[src/rtl/rob_if.sv]
// Bundle between rename/execute and the reorder buffer.
// master drives allocation and completion; slave is the ROB.
interface rob_if #(
  parameter int DEPTH = 16,
  parameter int TAGW  = $clog2(DEPTH)
);
  logic            alloc_valid;
  logic            alloc_has_dest;
  logic [2:0]      alloc_dest_arch;
  logic [4:0]      alloc_dest_phys;
  logic [4:0]      alloc_prev_phys;
  logic [TAGW-1:0] alloc_tag;
  logic            rob_full;
  logic            rob_empty;
  logic            complete_valid;
  logic [TAGW-1:0] complete_tag;
  logic            commit_valid;
  logic [2:0]      commit_arch;
  logic [4:0]      commit_phys;
  logic            new_free;
  logic [4:0]      new_free_reg;

  modport master (
    output alloc_valid, alloc_has_dest, alloc_dest_arch, alloc_dest_phys,
           alloc_prev_phys, complete_valid, complete_tag,
    input  alloc_tag, rob_full, rob_empty, commit_valid, commit_arch,
           commit_phys, new_free, new_free_reg
  );

  modport slave (
    input  alloc_valid, alloc_has_dest, alloc_dest_arch, alloc_dest_phys,
           alloc_prev_phys, complete_valid, complete_tag,
    output alloc_tag, rob_full, rob_empty, commit_valid, commit_arch,
           commit_phys, new_free, new_free_reg
  );
endinterface

[src/rtl/rob.sv]
// In-order retirement reorder buffer: circular entry array, one commit per
// cycle, returning the superseded physical register to the free list.
module rob #(
  parameter int DEPTH = 16,
  parameter int TAGW  = $clog2(DEPTH)
) (
  input  logic  clk,
  input  logic  reset,
  rob_if.slave  rif
);
  localparam logic [TAGW:0] DEPTH_CNT = (TAGW+1)'(DEPTH);

  logic [DEPTH-1:0] valid_q, valid_d;
  logic [DEPTH-1:0] done_q, done_d;
  logic [DEPTH-1:0] has_dest_q, has_dest_d;
  logic [2:0]       dest_arch_q [DEPTH];
  logic [2:0]       dest_arch_d [DEPTH];
  logic [4:0]       dest_phys_q [DEPTH];
  logic [4:0]       dest_phys_d [DEPTH];
  logic [4:0]       prev_phys_q [DEPTH];
  logic [4:0]       prev_phys_d [DEPTH];

  logic [TAGW-1:0]  head_q, head_d;
  logic [TAGW-1:0]  tail_q, tail_d;
  logic [TAGW:0]    count_q, count_d;

  logic             commit_valid_q, commit_valid_d;
  logic [2:0]       commit_arch_q, commit_arch_d;
  logic [4:0]       commit_phys_q, commit_phys_d;
  logic             new_free_q, new_free_d;
  logic [4:0]       new_free_reg_q, new_free_reg_d;

  logic             full;
  logic             do_commit;
  logic             do_alloc;

  assign full = (count_q == DEPTH_CNT);

  // Next-state: commit from the head, accept completions, allocate at the tail.
  always_comb begin
    valid_d        = valid_q;
    done_d         = done_q;
    has_dest_d     = has_dest_q;
    dest_arch_d    = dest_arch_q;
    dest_phys_d    = dest_phys_q;
    prev_phys_d    = prev_phys_q;
    head_d         = head_q;
    tail_d         = tail_q;
    count_d        = count_q;
    commit_valid_d = 1'b0;
    commit_arch_d  = commit_arch_q;
    commit_phys_d  = commit_phys_q;
    new_free_d     = 1'b0;
    new_free_reg_d = new_free_reg_q;

    do_commit = valid_q[head_q] & done_q[head_q];
    do_alloc  = rif.alloc_valid & ~full;

    if (do_commit) begin
      valid_d[head_q] = 1'b0;
      done_d[head_q]  = 1'b0;
      head_d          = head_q + TAGW'(1);
      commit_valid_d  = 1'b1;
      commit_arch_d   = dest_arch_q[head_q];
      commit_phys_d   = dest_phys_q[head_q];
      new_free_d      = has_dest_q[head_q];
      new_free_reg_d  = prev_phys_q[head_q];
    end else begin
      head_d = head_q;
    end

    // A done head is never re-marked, so a late completion cannot resurrect it.
    if (rif.complete_valid && valid_q[rif.complete_tag] && !done_q[rif.complete_tag]) begin
      done_d[rif.complete_tag] = 1'b1;
    end else begin
      done_d = done_d;
    end

    if (do_alloc) begin
      valid_d[tail_q]     = 1'b1;
      done_d[tail_q]      = 1'b0;
      has_dest_d[tail_q]  = rif.alloc_has_dest;
      dest_arch_d[tail_q] = rif.alloc_dest_arch;
      dest_phys_d[tail_q] = rif.alloc_dest_phys;
      prev_phys_d[tail_q] = rif.alloc_prev_phys;
      tail_d              = tail_q + TAGW'(1);
    end else begin
      tail_d = tail_q;
    end

    case ({do_alloc, do_commit})
      2'b10:   count_d = count_q + (TAGW+1)'(1);
      2'b01:   count_d = count_q - (TAGW+1)'(1);
      default: count_d = count_q;
    endcase
  end

  // State register with synchronous reset discarding all in-flight entries.
  always_ff @(posedge clk) begin
    if (reset) begin
      valid_q        <= '0;
      done_q         <= '0;
      has_dest_q     <= '0;
      dest_arch_q    <= '{default: 3'd0};
      dest_phys_q    <= '{default: 5'd0};
      prev_phys_q    <= '{default: 5'd0};
      head_q         <= '0;
      tail_q         <= '0;
      count_q        <= '0;
      commit_valid_q <= 1'b0;
      commit_arch_q  <= 3'd0;
      commit_phys_q  <= 5'd0;
      new_free_q     <= 1'b0;
      new_free_reg_q <= 5'd0;
    end else begin
      valid_q        <= valid_d;
      done_q         <= done_d;
      has_dest_q     <= has_dest_d;
      dest_arch_q    <= dest_arch_d;
      dest_phys_q    <= dest_phys_d;
      prev_phys_q    <= prev_phys_d;
      head_q         <= head_d;
      tail_q         <= tail_d;
      count_q        <= count_d;
      commit_valid_q <= commit_valid_d;
      commit_arch_q  <= commit_arch_d;
      commit_phys_q  <= commit_phys_d;
      new_free_q     <= new_free_d;
      new_free_reg_q <= new_free_reg_d;
    end
  end

  assign rif.alloc_tag    = tail_q;
  assign rif.rob_full     = full;
  assign rif.rob_empty    = (count_q == '0);
  assign rif.commit_valid = commit_valid_q;
  assign rif.commit_arch  = commit_arch_q;
  assign rif.commit_phys  = commit_phys_q;
  assign rif.new_free     = new_free_q;
  assign rif.new_free_reg = new_free_reg_q;
endmodule

[src/flat_wrapper.sv]
// flat-port wrapper written by rule: the top's interface ports become plain ports
module rob_flat 
#(
  parameter int DEPTH = 16,
  parameter int TAGW  = $clog2(DEPTH)
)
  (clk, reset, rif_alloc_valid, rif_alloc_has_dest, rif_alloc_dest_arch, rif_alloc_dest_phys, rif_alloc_prev_phys, rif_complete_valid, rif_complete_tag, rif_alloc_tag, rif_rob_full, rif_rob_empty, rif_commit_valid, rif_commit_arch, rif_commit_phys, rif_new_free, rif_new_free_reg);
  rob_if #(.DEPTH(DEPTH), .TAGW(TAGW)) rif_i ();
  input  logic clk;
  input  logic reset;
  input wire logic [$bits(rif_i.alloc_valid)-1:0] rif_alloc_valid;
  input wire logic [$bits(rif_i.alloc_has_dest)-1:0] rif_alloc_has_dest;
  input wire logic [$bits(rif_i.alloc_dest_arch)-1:0] rif_alloc_dest_arch;
  input wire logic [$bits(rif_i.alloc_dest_phys)-1:0] rif_alloc_dest_phys;
  input wire logic [$bits(rif_i.alloc_prev_phys)-1:0] rif_alloc_prev_phys;
  input wire logic [$bits(rif_i.complete_valid)-1:0] rif_complete_valid;
  input wire logic [$bits(rif_i.complete_tag)-1:0] rif_complete_tag;
  output wire logic [$bits(rif_i.alloc_tag)-1:0] rif_alloc_tag;
  output wire logic [$bits(rif_i.rob_full)-1:0] rif_rob_full;
  output wire logic [$bits(rif_i.rob_empty)-1:0] rif_rob_empty;
  output wire logic [$bits(rif_i.commit_valid)-1:0] rif_commit_valid;
  output wire logic [$bits(rif_i.commit_arch)-1:0] rif_commit_arch;
  output wire logic [$bits(rif_i.commit_phys)-1:0] rif_commit_phys;
  output wire logic [$bits(rif_i.new_free)-1:0] rif_new_free;
  output wire logic [$bits(rif_i.new_free_reg)-1:0] rif_new_free_reg;
  assign rif_i.alloc_valid = rif_alloc_valid;
  assign rif_i.alloc_has_dest = rif_alloc_has_dest;
  assign rif_i.alloc_dest_arch = rif_alloc_dest_arch;
  assign rif_i.alloc_dest_phys = rif_alloc_dest_phys;
  assign rif_i.alloc_prev_phys = rif_alloc_prev_phys;
  assign rif_i.complete_valid = rif_complete_valid;
  assign rif_i.complete_tag = rif_complete_tag;
  assign rif_alloc_tag = rif_i.alloc_tag;
  assign rif_rob_full = rif_i.rob_full;
  assign rif_rob_empty = rif_i.rob_empty;
  assign rif_commit_valid = rif_i.commit_valid;
  assign rif_commit_arch = rif_i.commit_arch;
  assign rif_commit_phys = rif_i.commit_phys;
  assign rif_new_free = rif_i.new_free;
  assign rif_new_free_reg = rif_i.new_free_reg;
  rob #(.DEPTH(DEPTH), .TAGW(TAGW)) u_core (.clk(clk), .reset(reset), .rif(rif_i));
endmodule
[config.mk]
export PLATFORM = ihp-sg13g2
export DESIGN_NAME = rob_flat
export DESIGN_NICKNAME = d
export VERILOG_FILES = /design/src/rtl/rob_if.sv /design/src/rtl/rob.sv /design/src/flat_wrapper.sv
export SDC_FILE = /design/constraint.sdc
export NUM_CORES = 1
export LEC_CHECK = 0
export ABC_AREA = 1
export BUFFER_PORTS_ARGS = -buffer_cell sg13g2_buf_4
export CAP_MARGIN = 20
export CORE_MARGIN = 22
export CORE_UTILIZATION = 55
export DETAILED_ROUTE_END_ITERATION = 8
export PLACE_DENSITY = 0.81
export SLEW_MARGIN = 30
export SYNTH_ARGS = -nofsm -noshare
export SYNTH_HDL_FRONTEND = slang
export SYNTH_SLANG_ARGS = --single-unit
[constraint.sdc]
create_clock -name clk -period 2.5 [get_ports clk]
set_input_delay 0.375 -clock clk [delete_from_list [all_inputs] [get_ports clk]]
set_output_delay 0.375 -clock clk [all_outputs]
set_load 0.01 [all_outputs]
Word level (Yosys, flattened, before mapping)
Cells that the tools add are included.
{"block": "classes", "addsub": 4, "magnitude_cmp": 9, "eq_ne": 3, "n_mux": 40, "bitwise": 13, "reduce_logical": 10}
{"op": "80-bit bitwise mux", "n": 2}
{"op": "16-bit two-way mux", "n": 5}
{"op": "16-bit bitwise AND", "n": 3}
{"op": "48-bit bitwise mux", "n": 1}
{"op": "5-bit binary-select mux with 4-bit select", "n": 2}
{"op": "16-bit NOT", "n": 2}
{"op": "16-bit bitwise OR", "n": 2}
{"op": "5-bit two-way mux", "n": 5}
{"op": "1-bit binary-select mux with 4-bit select", "n": 5}
{"op": "5-bit demux with 4-bit select", "n": 1}
{"op": "16-bit bitwise mux", "n": 1}
{"op": "4-bit by 5-bit less-than comparator with 1-bit output, second input constant", "n": 3}
{"op": "3-bit binary-select mux with 4-bit select", "n": 1}
{"op": "1-bit demux with 4-bit select", "n": 3}
{"op": "3-bit demux with 4-bit select", "n": 1}
{"op": "4-bit by 1-bit greater-or-equal comparator with 1-bit output, second input constant", "n": 3}
{"op": "5-bit greater-or-equal comparator, second input constant", "n": 2}
{"op": "4-bit NOT with 5-bit output", "n": 2}
{"op": "5-bit one-hot mux with 2 select lines", "n": 1}
{"op": "1-bit two-way mux", "n": 9}
{"op": "3-bit two-way mux", "n": 3}
{"op": "4-bit by 1-bit adder with 4-bit output, second input constant", "n": 2}
{"op": "1-bit logical AND", "n": 6}
{"op": "5-bit by 1-bit adder with 5-bit output, second input constant", "n": 1}
{"op": "other kinds (11)", "n": 13}
{"block": "totals", "regBits": 284, "in_bits": 22, "output_inout_bits": 21, "word_cells": 138}

Logic depth before layout (Yosys ltp)
Gate-level depths: netlist of the first run.
{"block": "depth", "depth_word": 11, "mapped_depth": 20, "mapped_depth_nobuf": 17}

Least setup slack after synthesis of the first run
Ideal clock, no wire load.
{"block": "synth_path", "path_kind": "reg2reg", "start": "register u_core.head_q[0]", "end": "register u_core.count_q[4]", "setup_time_ns": 0.120, "arrival_time_ns": 1.347, "t_required_ns": 2.380, "path_slack_ns": 1.033, "stages_incl_launch_ff": 19, "period_less_slack_ns": 1.467, "cell_sequence": "dfrbpq_1 -> buf_8 -> nor2_2 -> buf_8 -> nand2_2 -> nand2_2 -> nor2_2 -> nor2_1 -> nor2_2 -> nand2_2 -> nand3_1 -> buf_4 -> xnor2_1 -> nor2b_2 -> nand2_2 -> nand2_2 -> nand2_2 -> nand2_2 -> nor2b_2"}
{"block": "synth_between", "elab_chain_len": 5, "elab_cells_between_ends": 9, "classes_between": "eq/ne (2); mux (5); bitwise (1); reduce/logical (1)"}
{"element": "start, declared", "line_no": "rob.sv:23", "text": "logic [TAGW-1:0] head_q, head_d;"}
{"element": "start signal, assigned", "line_no": "rob.sv:107", "text": "head_q <= '0;"}
{"element": "start signal, assigned", "line_no": "rob.sv:122", "text": "head_q <= head_d;"}
{"element": "1-bit binary-select mux with 4-bit select", "line_no": "rob.sv:56", "text": "do_commit = valid_q[head_q] & done_q[head_q];"}
{"element": "1-bit two-way mux (not written as such)", "line_no": "rob.sv:56"}
{"element": "1-bit bitwise AND *", "line_no": "rob.sv:56"}
{"element": "2-bit by 1-bit equality test with 1-bit output / 2-bit equality test (equally long branches)", "line_no": "rob.sv:91", "text": "case ({do_alloc, do_commit})"}
{"element": "5-bit one-hot mux with 2 select lines / 2-bit nonzero test (equally long branches)"}
{"element": "end signal, assigned", "line_no": "rob.sv:124", "text": "count_q <= count_d;"}
{"element": "end, declared", "line_no": "rob.sv:25", "text": "logic [TAGW:0] count_q, count_d;"}
Mark *: on every way between the ends. The rest lies on a longest branch, timed or not. The select of a mux whose other input is x is not followed.
A chain may end at the register's enable or synchronous reset.

Worst setup path in the final report of the first run
{"block": "layout_path", "start": "register u_core.count_q[0]", "end": "register u_core.dest_phys_q[30] (netlist bit)"}
{"block": "layout_between", "elab_chain_len": 3}
{"element": "5-bit equality test", "line_no": "rob.sv:37", "text": "assign full = (count_q == DEPTH_CNT);"}
{"element": "1-bit NOT", "line_no": "rob.sv:57", "text": "do_alloc = rif.alloc_valid & ~full;"}
{"element": "1-bit bitwise AND", "line_no": "rob.sv:57"}
{"element": "end signal, assigned", "line_no": "rob.sv:120", "text": "dest_phys_q <= dest_phys_d;"}
{"element": "end, declared", "line_no": "rob.sv:18", "text": "logic [4:0] dest_phys_q [DEPTH];"}
Every way passes these cells.

==> impl_metrics.py, run 1 <==
metrics = {
    "sta": {
        "drv_slew": 0,
        "setup_viol": 0,
        "fin_ws_ns": 0.3245,
        "drv_fanout": 0,
        "rsz0062_at_grt": "no",
        "max_freq_ghz": 0.4597,
        "finalSetupTns_ns": 0,
        "fin_skew_ns": 0.008998,
        "max-slew-margin-rel_pct": 77.82,
        "worst_slew_pin_slew_ns": 0.5561,
        "final_hold_viol_count": 0,
        "fin_crit_sh_pct": 87.02,
        "fin_crit_ns": 2.176,
    },
    "place": {
        "placed_area_um2": 28530,
        "port_buffers": 42,
        "preCtsSetupSlack_ns": 0.4148,
        "place_hpwl_um": 42260,
        "place_inst": 2023,
        "place.gp.congestion": 0.5011,
    },
    "clocking": {
        "cts_tree": "done",
        "cts.repair.resized": 0,
        "cts_setup_buffers": 0,
        "cts_hold_buf": 0,
        "clock-sinks": 284,
        "clk_pin_slew_ns": 0.03,
        "clock_latency_ns": 0.31,
        "h-tree-depth": 3,
        "cts-root-buf": "buf_8",
        "numCtsBuffers": 45,
        "clock_path_buffers": 3,
    },
    "floorplanning": {
        "initial_core_util_pct": 56.09,
        "rows": 56,
        "dieHeight_um": 259.7,
        "die_area_um2": 67440,
        "io-pin-count": 43,
        "tapCellCount": 0,
        "die_w_um": 259.7,
        "coreArea_um2": 45620,
    },
    "synthesis": {
        "ys_warn_count": 1,
        "synthCells": 1636,
        "synthesis.area_um2": 25590,
        "synth_seq_area_share_pct": 54.38,
        "synth_seq_cells": 284,
        "avgSynthCellArea_um2": 15.64,
        "synth_cell_types": 30,
    },
    "critical_path": {
        "end_kind": "flop",
        "crit_chain": "inv_1, nand4_1, nor2_2, inv_1, nand2_2, buf_1, nor3_2, nand2_1, buf_1, o21ai_1, a21oi_1",
        "critical_path_buf_inv_count": 4,
        "crit_start": "u_core.count_q[0]",
        "cp.required_ns": 2.68,
        "max_stage_delay_ns": 0.55,
        "cp_max_fo": 8,
        "cp_top_family": "simple AND/OR/NAND/NOR gates",
        "worst_setup_path_start_kind": "flop",
        "rr_startpoint": "u_core.count_q[0]",
        "cp.arrival_ns": 2.35,
        "crit_slowest_cell": "nand2_1",
        "crit_type": "flop to flop",
    },
    "layout": {
        "instances_no_fill": 2073,
        "fin_util_pct": 67.01,
        "design_area_um2": 30570,
        "synthToLayoutAreaGrowth_pct": 19.47,
        "final_nets": 2092,
        "antennaDiodeCount": 0,
        "drive_gt1_share_pct": 8.587,
        "reg_top3": "u_core.dest_phys_q (80), u_core.prev_phys_q (80), u_core.dest_arch_q (48)",
    },
    "pwr": {
        "powerDensity_nw_per_um2": 346.1,
        "max-vdd-ir-drop_uv": 7257,
        "p_leak_nw": 1134,
    },
    "routing": {
        "wl_per_cell_um": 27.12,
        "detail-route-antenna-nets": 0,
        "detail_route.vias_per_cell": 6.300,
        "drcViolationCount": 0,
        "dr.pass1.iters": 5,
        "vias": 13060,
        "drt_wl_total_um": 56210,
        "drt_iter0_drc": 1119,
    },
    "grt": {
        "grt_usage_pct": 10.78,
        "grt.overflow.total": 0,
        "antenna_found_initial": 0,
        "first_global_vias": 12610,
        "grt_max_degree": 9,
        "grt_pass1_wl_um": 86990,
    },
    "min_path": {
        "hold_start": "reset",
        "hold_path_class": "input pin to flop",
    },
    "flow_run": {
        "max_cap_viol_count": 0,
    },
    "outcome": {
        "status": "completed",
    },
}
## where the power goes
group	internal, W	switching (W)	total, W
Sequential	0.00623	0.0000255	0.00626
Clock	0.00258	0.00135	0.00394
Combinational	0.000111	0.000271	0.000383
Total	0.00893	0.00165	0.0106
## through the flow
step / hold WS [ns] / total power (W)
detailed placement: 0.2793 / 0.006674
global placement: 0.2747 / 0.006661
global route: 0.1979 / 0.01078
floorplan: 0.2662 / 0.006553
CTS: 0.2104 / 0.01056
finish: 0.2309 / 0.01058
## placed cells by master, fill, tap and decap left out, types with 3 or more instances in the layout
| cell type | n |
|---|---|
| tiehi | 284 |
| a22oi_1 | 131 |
| nor2_1 | 25 |
| dfrbpq_1 | 284 |
| nor2b_1 | 7 |
| a21oi_1 | 303 |
| nand2_1 | 69 |
| inv_1 | 245 |
| nand4_1 | 3 |
| o21ai_1 | 273 |
| nand3_1 | 29 |
| buf_8 | 10 |
| buf_4 | 49 |
| inv_2 | 7 |
| buf_16 | 40 |
| buf_1 | 202 |
| nor3_2 | 4 |
| nor2_2 | 17 |
| nand2_2 | 36 |
| nor4_1 | 13 |
| nor3_1 | 6 |
| buf_2 | 9 |
| a221oi_1 | 15 |
## Yosys cell counts (all sizes together)
library cell	count	share of area, %
nand2	105	3.5
buf	157	5.4
nor2	42	1.4
nor3	10	0.47
dfrbpq	284	54
nor4	13	0.55
nand2b	1	0.035
nand3	29	1.0
tiehi	1	0.028
xor2	1	0.057
a21oi	305	11
a21o	2	0.099
o21ai	273	9.7
nand4	3	0.13
xnor2	2	0.11
a22oi	131	5.6
a221oi	15	0.85
nor2b	9	0.35
inv	253	5.5
## routing by layer
| metal | track usage [%] | wire length (um) | part of all wire (%) | vias to the layer above |
|---|---|---|---|---|
| Metal1 | - | - | - | 6395 |
| Metal2 | 28.37 | 28590 | 51 | 6027 |
| Metal3 | 15.68 | 23360 | 42 | 631 |
| Metal4 | 0.5178 | 4242 | 7.5 | 6 |
| Metal5 | 0 | 18 | 0.032 | - |
## layout make-up
cell class / count / area (um^2)
inverters: 253 / 1395
fillers: 2110 / 15050
flip-flops and latches: 284 / 13910
repair buffers: 261 / 2283
multi-input cells: 941 / 8881
clock inverters: 1 / 10.89
tie cells: 284 / 2061
clock buffers: 49 / 2027
## path summary, 6_finish.rpt
check	end	slack, ns	depth (start not counted)
setup / recovery	u_core.dest_phys_q[30]	0.32	11
hold / removal	u_core.rif.alloc_tag[1]	0.23	2
setup reg to reg	u_core.dest_phys_q[30]	0.32	11
hold reg to reg	u_core.has_dest_q[7]	0.29	2
## cell families (layout without fill, tap and decap cells)
| group | Yosys count | count (layout) | synth area share, % |
|---|---|---|---|
| compound gates | 726 | 726 | 27.04 |
| xor+xnor | 3 | 3 | 0.1702 |
| buf+inv | 410 | 564 | 10.89 |
| flops | 284 | 284 | 54.38 |
| other cells | 1 | 284 | 0.02837 |
| simple gates | 212 | 212 | 7.482 |
(Power assumes the default switching activity.)
==> run 2, diff against run 1 <==
--- a/config.mk
+++ b/config.mk
@@ -5,13 +5,12 @@
 export SDC_FILE = /design/constraint.sdc
 export NUM_CORES = 1
 export LEC_CHECK = 0
-export ABC_AREA = 1
 export BUFFER_PORTS_ARGS = -buffer_cell sg13g2_buf_4
 export CAP_MARGIN = 20
 export CORE_MARGIN = 22
 export CORE_UTILIZATION = 55
 export DETAILED_ROUTE_END_ITERATION = 8
-export PLACE_DENSITY = 0.81
+export PLACE_DENSITY = 0.8
 export SLEW_MARGIN = 30
 export SYNTH_ARGS = -nofsm -noshare
 export SYNTH_HDL_FRONTEND = slang
==> run 2 against run 1 <==
Compared with the run above:
- die area up 5.1%
- setup slack better by 0.035 ns
- largest cell class unchanged
- critical path type unchanged
- hold slack better by 0.020 ns
==> impl_metrics.py, run 2 <==
metrics = {
    "floorplanning": {
        "die_w_um": 266.3,
        "dieHeight_um": 266.3,
        "coreArea_um2": 48620,
        "rows": 58,
        "tapCellCount": 0,
        "die_area_um2": 70910,
        "initial_core_util_pct": 55.89,
        "io-pin-count": 43,
    },
    "synthesis": {
        "synth_top_cell_by_area": "dfrbpq_1",
        "synth_top_area_share_pct": 51.20,
        "ys_top_cells_by_count": "nand2_1, dfrbpq_1, a21oi_1",
        "ys_warn_count": 1,
        "synth_cell_types": 35,
        "ys_top_cells_by_area": "dfrbpq_1, nand2_1, mux4_1",
        "synth_most_common_cell": "nand2_1",
        "synthesis.area_um2": 27170,
        "ys.flop_type": "dfrbpq_1",
        "synth_seq_cells": 284,
        "avgSynthCellArea_um2": 17.97,
        "synthCells": 1512,
        "synth_seq_area_share_pct": 51.20,
    },
    "critical_path": {
        "timing.reg2reg.setup_slack_ns": 0.36,
        "crit_type": "flop to flop",
        "reg2reg_depth": 8,
        "worst_r2r_endpoint": "u_core.dest_phys_q[64]",
        "cp.required_ns": 2.67,
        "cp.arrival_ns": 2.32,
        "rr_startpoint": "u_core.count_q[0]",
        "worst_setup_path_start_kind": "flop",
        "end_kind": "flop",
        "cp_max_fo": 8,
    },
    "layout": {
        "fin_util_pct": 64.98,
        "drive_gt1_share_pct": 5.990,
        "final_common_cell": "nand2_1",
        "reg_top3": "u_core.dest_phys_q (80), u_core.prev_phys_q (80), u_core.dest_arch_q (48)",
        "final_nets": 1939,
        "antennaDiodeCount": 0,
        "instances_no_fill": 1920,
        "final_cell_mix": "nand2_1, dfrbpq_1, tiehi",
        "synthToLayoutAreaGrowth_pct": 16.25,
    },
    "routing": {
        "wl_metal4_um": 2949,
        "wl_metal2_um": 29790,
        "drt_wl_total_um": 58150,
        "wl_metal3_um": 25370,
        "dr.pass1.iters": 5,
        "drcViolationCount": 0,
        "detail_route.vias_per_cell": 6.313,
        "wl_per_cell_um": 30.28,
        "detail-route-antenna-nets": 0,
        "drt_iter0_drc": 789,
        "vias": 12120,
    },
    "place": {
        "port_buffers": 42,
        "place_inst": 1870,
        "place.gp.congestion": 0.4776,
        "place_hpwl_um": 43160,
    },
    "grt": {
        "grt_max_degree": 9,
        "antenna_found_initial": 0,
        "grt_usage_pct": 10.85,
        "grt_pass1_wl_um": 88730,
        "first_global_vias": 11920,
        "grt.overflow.total": 0,
    },
    "pwr": {
        "powerDensity_nw_per_um2": 334.4,
        "p_leak_nw": 1235,
        "max-vdd-ir-drop_uv": 8916,
    },
    "sta": {
        "max-slew-margin-rel_pct": 71.34,
        "fin_crit_ns": 2.141,
        "finalSetupTns_ns": 0,
        "fin_crit_sh_pct": 85.63,
        "drv_slew": 0,
        "rsz0062_at_grt": "no",
        "drv_fanout": 0,
        "final_hold_viol_count": 0,
        "fin_skew_ns": 0.008702,
        "worst_slew_pin_slew_ns": 0.7187,
        "setup_viol": 0,
        "max_freq_ghz": 0.4671,
    },
    "clocking": {
        "cts_setup_buffers": 0,
        "clock_path_buffers": 3,
        "cts_hold_buf": 0,
        "cts-root-buf": "buf_8",
        "clock_latency_ns": 0.30,
        "cts.repair.resized": 0,
        "clk_pin_slew_ns": 0.03,
        "h-tree-depth": 3,
        "clock-sinks": 284,
        "numCtsBuffers": 45,
        "cts_tree": "done",
    },
    "min_path": {
        "whs_path_depth": 3,
        "hold_path_class": "input pin to flop",
        "whs_endpoint": "u_core.prev_phys_q[10]",
        "hold_start": "rif_alloc_prev_phys[0]",
    },
    "flow_run": {
        "max_cap_viol_count": 0,
    },
    "outcome": {
        "status": "completed",
    },
}
==> run 2: changes by cell type after synthesis, sizes merged, moves of 14 or more <==
cell    change
a21o       +32
a21oi      -40
a22oi     -126
and2       +14
inv       -225
mux4       +82
nand2     +343
nand2b     +57
nor2       -18
nor2b      +20
o21ai     -270
==> run 2: stage by stage <==
step	total power [W]	worst slack (ns)	area, um^2	hold slack (ns)
after floorplan	0.006542	1.169	29230	0.2774
after global placement	0.006633	0.4992	29550	0.2853
after detailed placement	0.006643	0.4327	29550	0.2897
after CTS	0.01055	0.3941	31590	0.2290
after global routing	0.01076	0.1715	31590	0.2239
final	0.01056	0.3593	31590	0.2510
==> run 2: power by group <==
| part | internal, W | switching (W) |
|---|---|---|
| Clock | 0.00258 | 0.00137 |
| Sequential | 0.00621 | 0.0000229 |
| Combinational | 0.000119 | 0.000254 |
==> run 2: how the worst max path moves through the flow <==
stage	startpoint	to	cells past startpoint
CTS	u_core.count_q[0]	u_core.dest_phys_q[64]	8
floorplan	u_core.head_q[1]	u_core.count_q[3]	9
finish	u_core.count_q[0]	u_core.dest_phys_q[64]	8
global placement	u_core.count_q[0]	u_core.dest_arch_q[38]	8
global route	u_core.count_q[0]	u_core.dest_phys_q[64]	8
detailed placement	rif_alloc_valid	u_core.prev_phys_q[60]	8
==> run 2: cell type report <==
| cell class | count | area (um^2) |
|---|---|---|
| clock buffers | 49 | 2027 |
| clock inverters | 1 | 10.89 |
| fillers | 2303 | 17030 |
| inverters | 28 | 152.4 |
| multi-input cells | 1045 | 11430 |
| flip-flops and latches | 284 | 13910 |
| tie cells | 284 | 2061 |
| repair buffers | 229 | 1992 |
==> run 2: routing by layer <==
metal	GRT usage, %	share of wire (%)	vias to the layer above
Metal2	27.50	51	5685
Metal5	0	0.065	-
Metal4	0.2787	5.1	6
Metal1	-	-	5964
Metal3	16.79	44	466
==> run 2: logic make-up after synthesis <==
group	Yosys count	share of synthesized area (%)
xor gates and xnor gates	8	0.4273
DFF	284	51.20
buffers and inverters	182	6.697
and+or+nand+nor	640	18.91
muxes	88	11.90
AOI/OAI and AO/OA	309	10.84
other	1	0.02671
==> run 2: critical path, stage by stage, from the launching register on <==
cell and delay (ns):
dfrbpq_1 0.23, buf_1 0.15, or4_1 0.17, o21ai_1 0.24, buf_1 0.21, nor4_2 0.52, buf_1 0.31, nand2_1 0.11
a21oi_1 0.08
==> run 3, diff against run 2 <==
==> constraint.sdc (replaced) <==
create_clock -name clk -period 2.14 [get_ports clk]
set_input_delay 0.321 -clock clk [delete_from_list [all_inputs] [get_ports clk]]
set_output_delay 0.321 -clock clk [all_outputs]
set_load 0.01 [all_outputs]
==> run 3 against run 2 <==
Compared with the run above:
- core utilization rose by 0.32 points
- largest power group unchanged
- highest routed layer unchanged
- critical path depth down 1
- clock skew rose by 0.0022 ns
- die area unchanged
- routed wire length down 2.2%
- via count is 0.74% lower
- sequential share of layout area fell by 0.22 points
- final area rose by 0.49%
- first-iteration DRC count is 16% higher
- sequential power up 17%
==> impl_metrics.py, run 3 (synthesis results as in run 2) <==
metrics = {
    "floorplanning": {
        "tapCellCount": 0,
        "initial_core_util_pct": 55.89,
        "rows": 58,
        "dieHeight_um": 266.3,
        "io-pin-count": 43,
        "die_w_um": 266.3,
        "coreArea_um2": 48620,
        "die_area_um2": 70910,
    },
    "critical_path": {
        "cp_max_fo": 8,
        "cp.arrival_ns": 2.06,
        "crit_type": "flop to flop",
        "worst_setup_path_start_kind": "flop",
        "end_kind": "flop",
        "cp.required_ns": 2.31,
    },
    "pwr": {
        "powerDensity_nw_per_um2": 388.7,
        "p_leak_nw": 1229,
        "max-vdd-ir-drop_uv": 13710,
        "p_sw_w": 0.001915,
        "p_int_w": 0.01042,
        "power_frac_comb_pct": 3.6,
        "switching_share_pct": 15.52,
        "power_w": 0.01234,
        "p_seq_share_pct": 59.1,
        "clock_power_share_pct": 37.4,
    },
    "sta": {
        "drv_fanout": 0,
        "rsz0062_at_grt": "no",
        "finalSetupTns_ns": 0,
        "fin_ws_ns": 0.2525,
        "fin_hold_ws_ns": 0.1767,
        "fin_crit_sh_pct": 88.20,
        "max_freq_ghz": 0.5298,
        "final_hold_viol_count": 0,
        "max-slew-margin-rel_pct": 77.12,
        "worst_slew_pin_slew_ns": 0.5736,
        "fin_skew_ns": 0.01094,
        "setup_viol": 0,
        "drv_slew": 0,
        "fin_crit_ns": 1.887,
    },
    "place": {
        "preCtsSetupSlack_ns": 0.1102,
        "port_buffers": 42,
        "place.gp.congestion": 0.4870,
        "place_hpwl_um": 42620,
    },
    "grt": {
        "antenna_found_initial": 0,
        "grt.overflow.total": 0,
        "grt_usage_pct": 10.59,
        "grt_max_degree": 9,
        "grt_pass1_wl_um": 87240,
        "first_global_vias": 12090,
    },
    "layout": {
        "antennaDiodeCount": 0,
        "synthToLayoutAreaGrowth_pct": 16.83,
        "final_common_cell": "nand2_1",
        "fin_util_pct": 65.30,
        "reg_top3": "u_core.dest_phys_q (80), u_core.prev_phys_q (80), u_core.dest_arch_q (48)",
        "final_nets": 1946,
        "drive_gt1_share_pct": 7.265,
        "final_cell_mix": "nand2_1, dfrbpq_1, tiehi",
    },
    "routing": {
        "drt_iter0_drc": 917,
        "detail-route-antenna-nets": 0,
        "drcViolationCount": 0,
        "wl_per_cell_um": 29.51,
        "vias": 12030,
        "detail_route.vias_per_cell": 6.243,
        "dr.pass1.iters": 5,
        "drt_wl_total_um": 56870,
    },
    "outcome": {
        "status": "completed",
    },
    "clocking": {
        "h-tree-depth": 3,
        "clock_latency_ns": 0.31,
        "cts_hold_buf": 0,
        "clk_pin_slew_ns": 0.03,
        "clock-sinks": 284,
        "clock_path_buffers": 3,
        "cts-root-buf": "buf_8",
        "cts_tree": "done",
        "numCtsBuffers": 45,
    },
    "flow_run": {
        "max_cap_viol_count": 0,
    },
    "min_path": {
        "hold_path_class": "input pin to flop",
    },
}
[run 3: changes by cell type in the layout (fill, tap and decap cells not counted)]
cell,before,now
buf_2,5,24
buf_1,181,164
buf_8,10,13
buf_4,42,44
nor3_1,15,14
nor3_2,8,9
[run 3: power groups by stage]
| stage | clock network (W) | registers [W] | logic (W) |
|---|---|---|---|
| floorplan | 0 | 0.00733 | 0.000309 |
| global placement | 0 | 0.00734 | 0.000411 |
| detailed placement | 0 | 0.00735 | 0.000420 |
| CTS | 0.00461 | 0.00729 | 0.000423 |
| global route | 0.00479 | 0.00729 | 0.000486 |
| finish | 0.00461 | 0.00729 | 0.000439 |
[run 3: metrics by stage]
| stage | area (um^2) | instances |
|---|---|---|
| after floorplan | 29230 | 1795 |
| after global placement | 29700 | 1877 |
| after detailed placement | 29700 | 1877 |
| after CTS | 31740 | 1927 |
| after global routing | 31750 | 1927 |
| final | 31750 | 1927 |
[run 3: critical path, cell delays in order, from the launching register on]
cell and delay [ns]:
dfrbpq_1 0.23, or4_1 0.27, o21ai_1 0.35, buf_1 0.22
or3_1 0.28, buf_2 0.23, nand2_1 0.09, a21oi_1 0.09
[run 3: what timing repair did]
action,in CTS,in global routing
gates resized for setup,0,1
endpoints found under the setup margin,0,7
setup buffers,0,0
[run 3: cell type report]
cell class                 instances  area [um^2]
clock buffer                      49         2027
clock inverter                     1        10.89
fill                            2307        16870
inverter                          28        152.4
multi-input combinational       1045        11440
sequential                       284        13910
tie                              284         2061
timing repair buffer             236         2141
[run 3: worst paths after layout]
path / start / to / slack [ns] / cells past startpoint
worst max-delay path: u_core.count_q[1] / u_core.dest_arch_q[1] / 0.25 / 7
worst min register to register: u_core.dest_arch_q[2] / u_core.dest_arch_q[2] / 0.30 / 2
worst min-delay path: reset / u_core.head_q[1] / 0.18 / 2
worst max register to register: u_core.count_q[1] / u_core.dest_arch_q[1] / 0.25 / 7
[run 3: routing by layer]
metal	wire length (um)	vias to the layer above	track usage (%)
Metal1	-	5963	-
Metal2	28960	5671	26.57
Metal3	25490	393	16.68
Metal4	2391	4	0.1796
Metal5	24	-	0
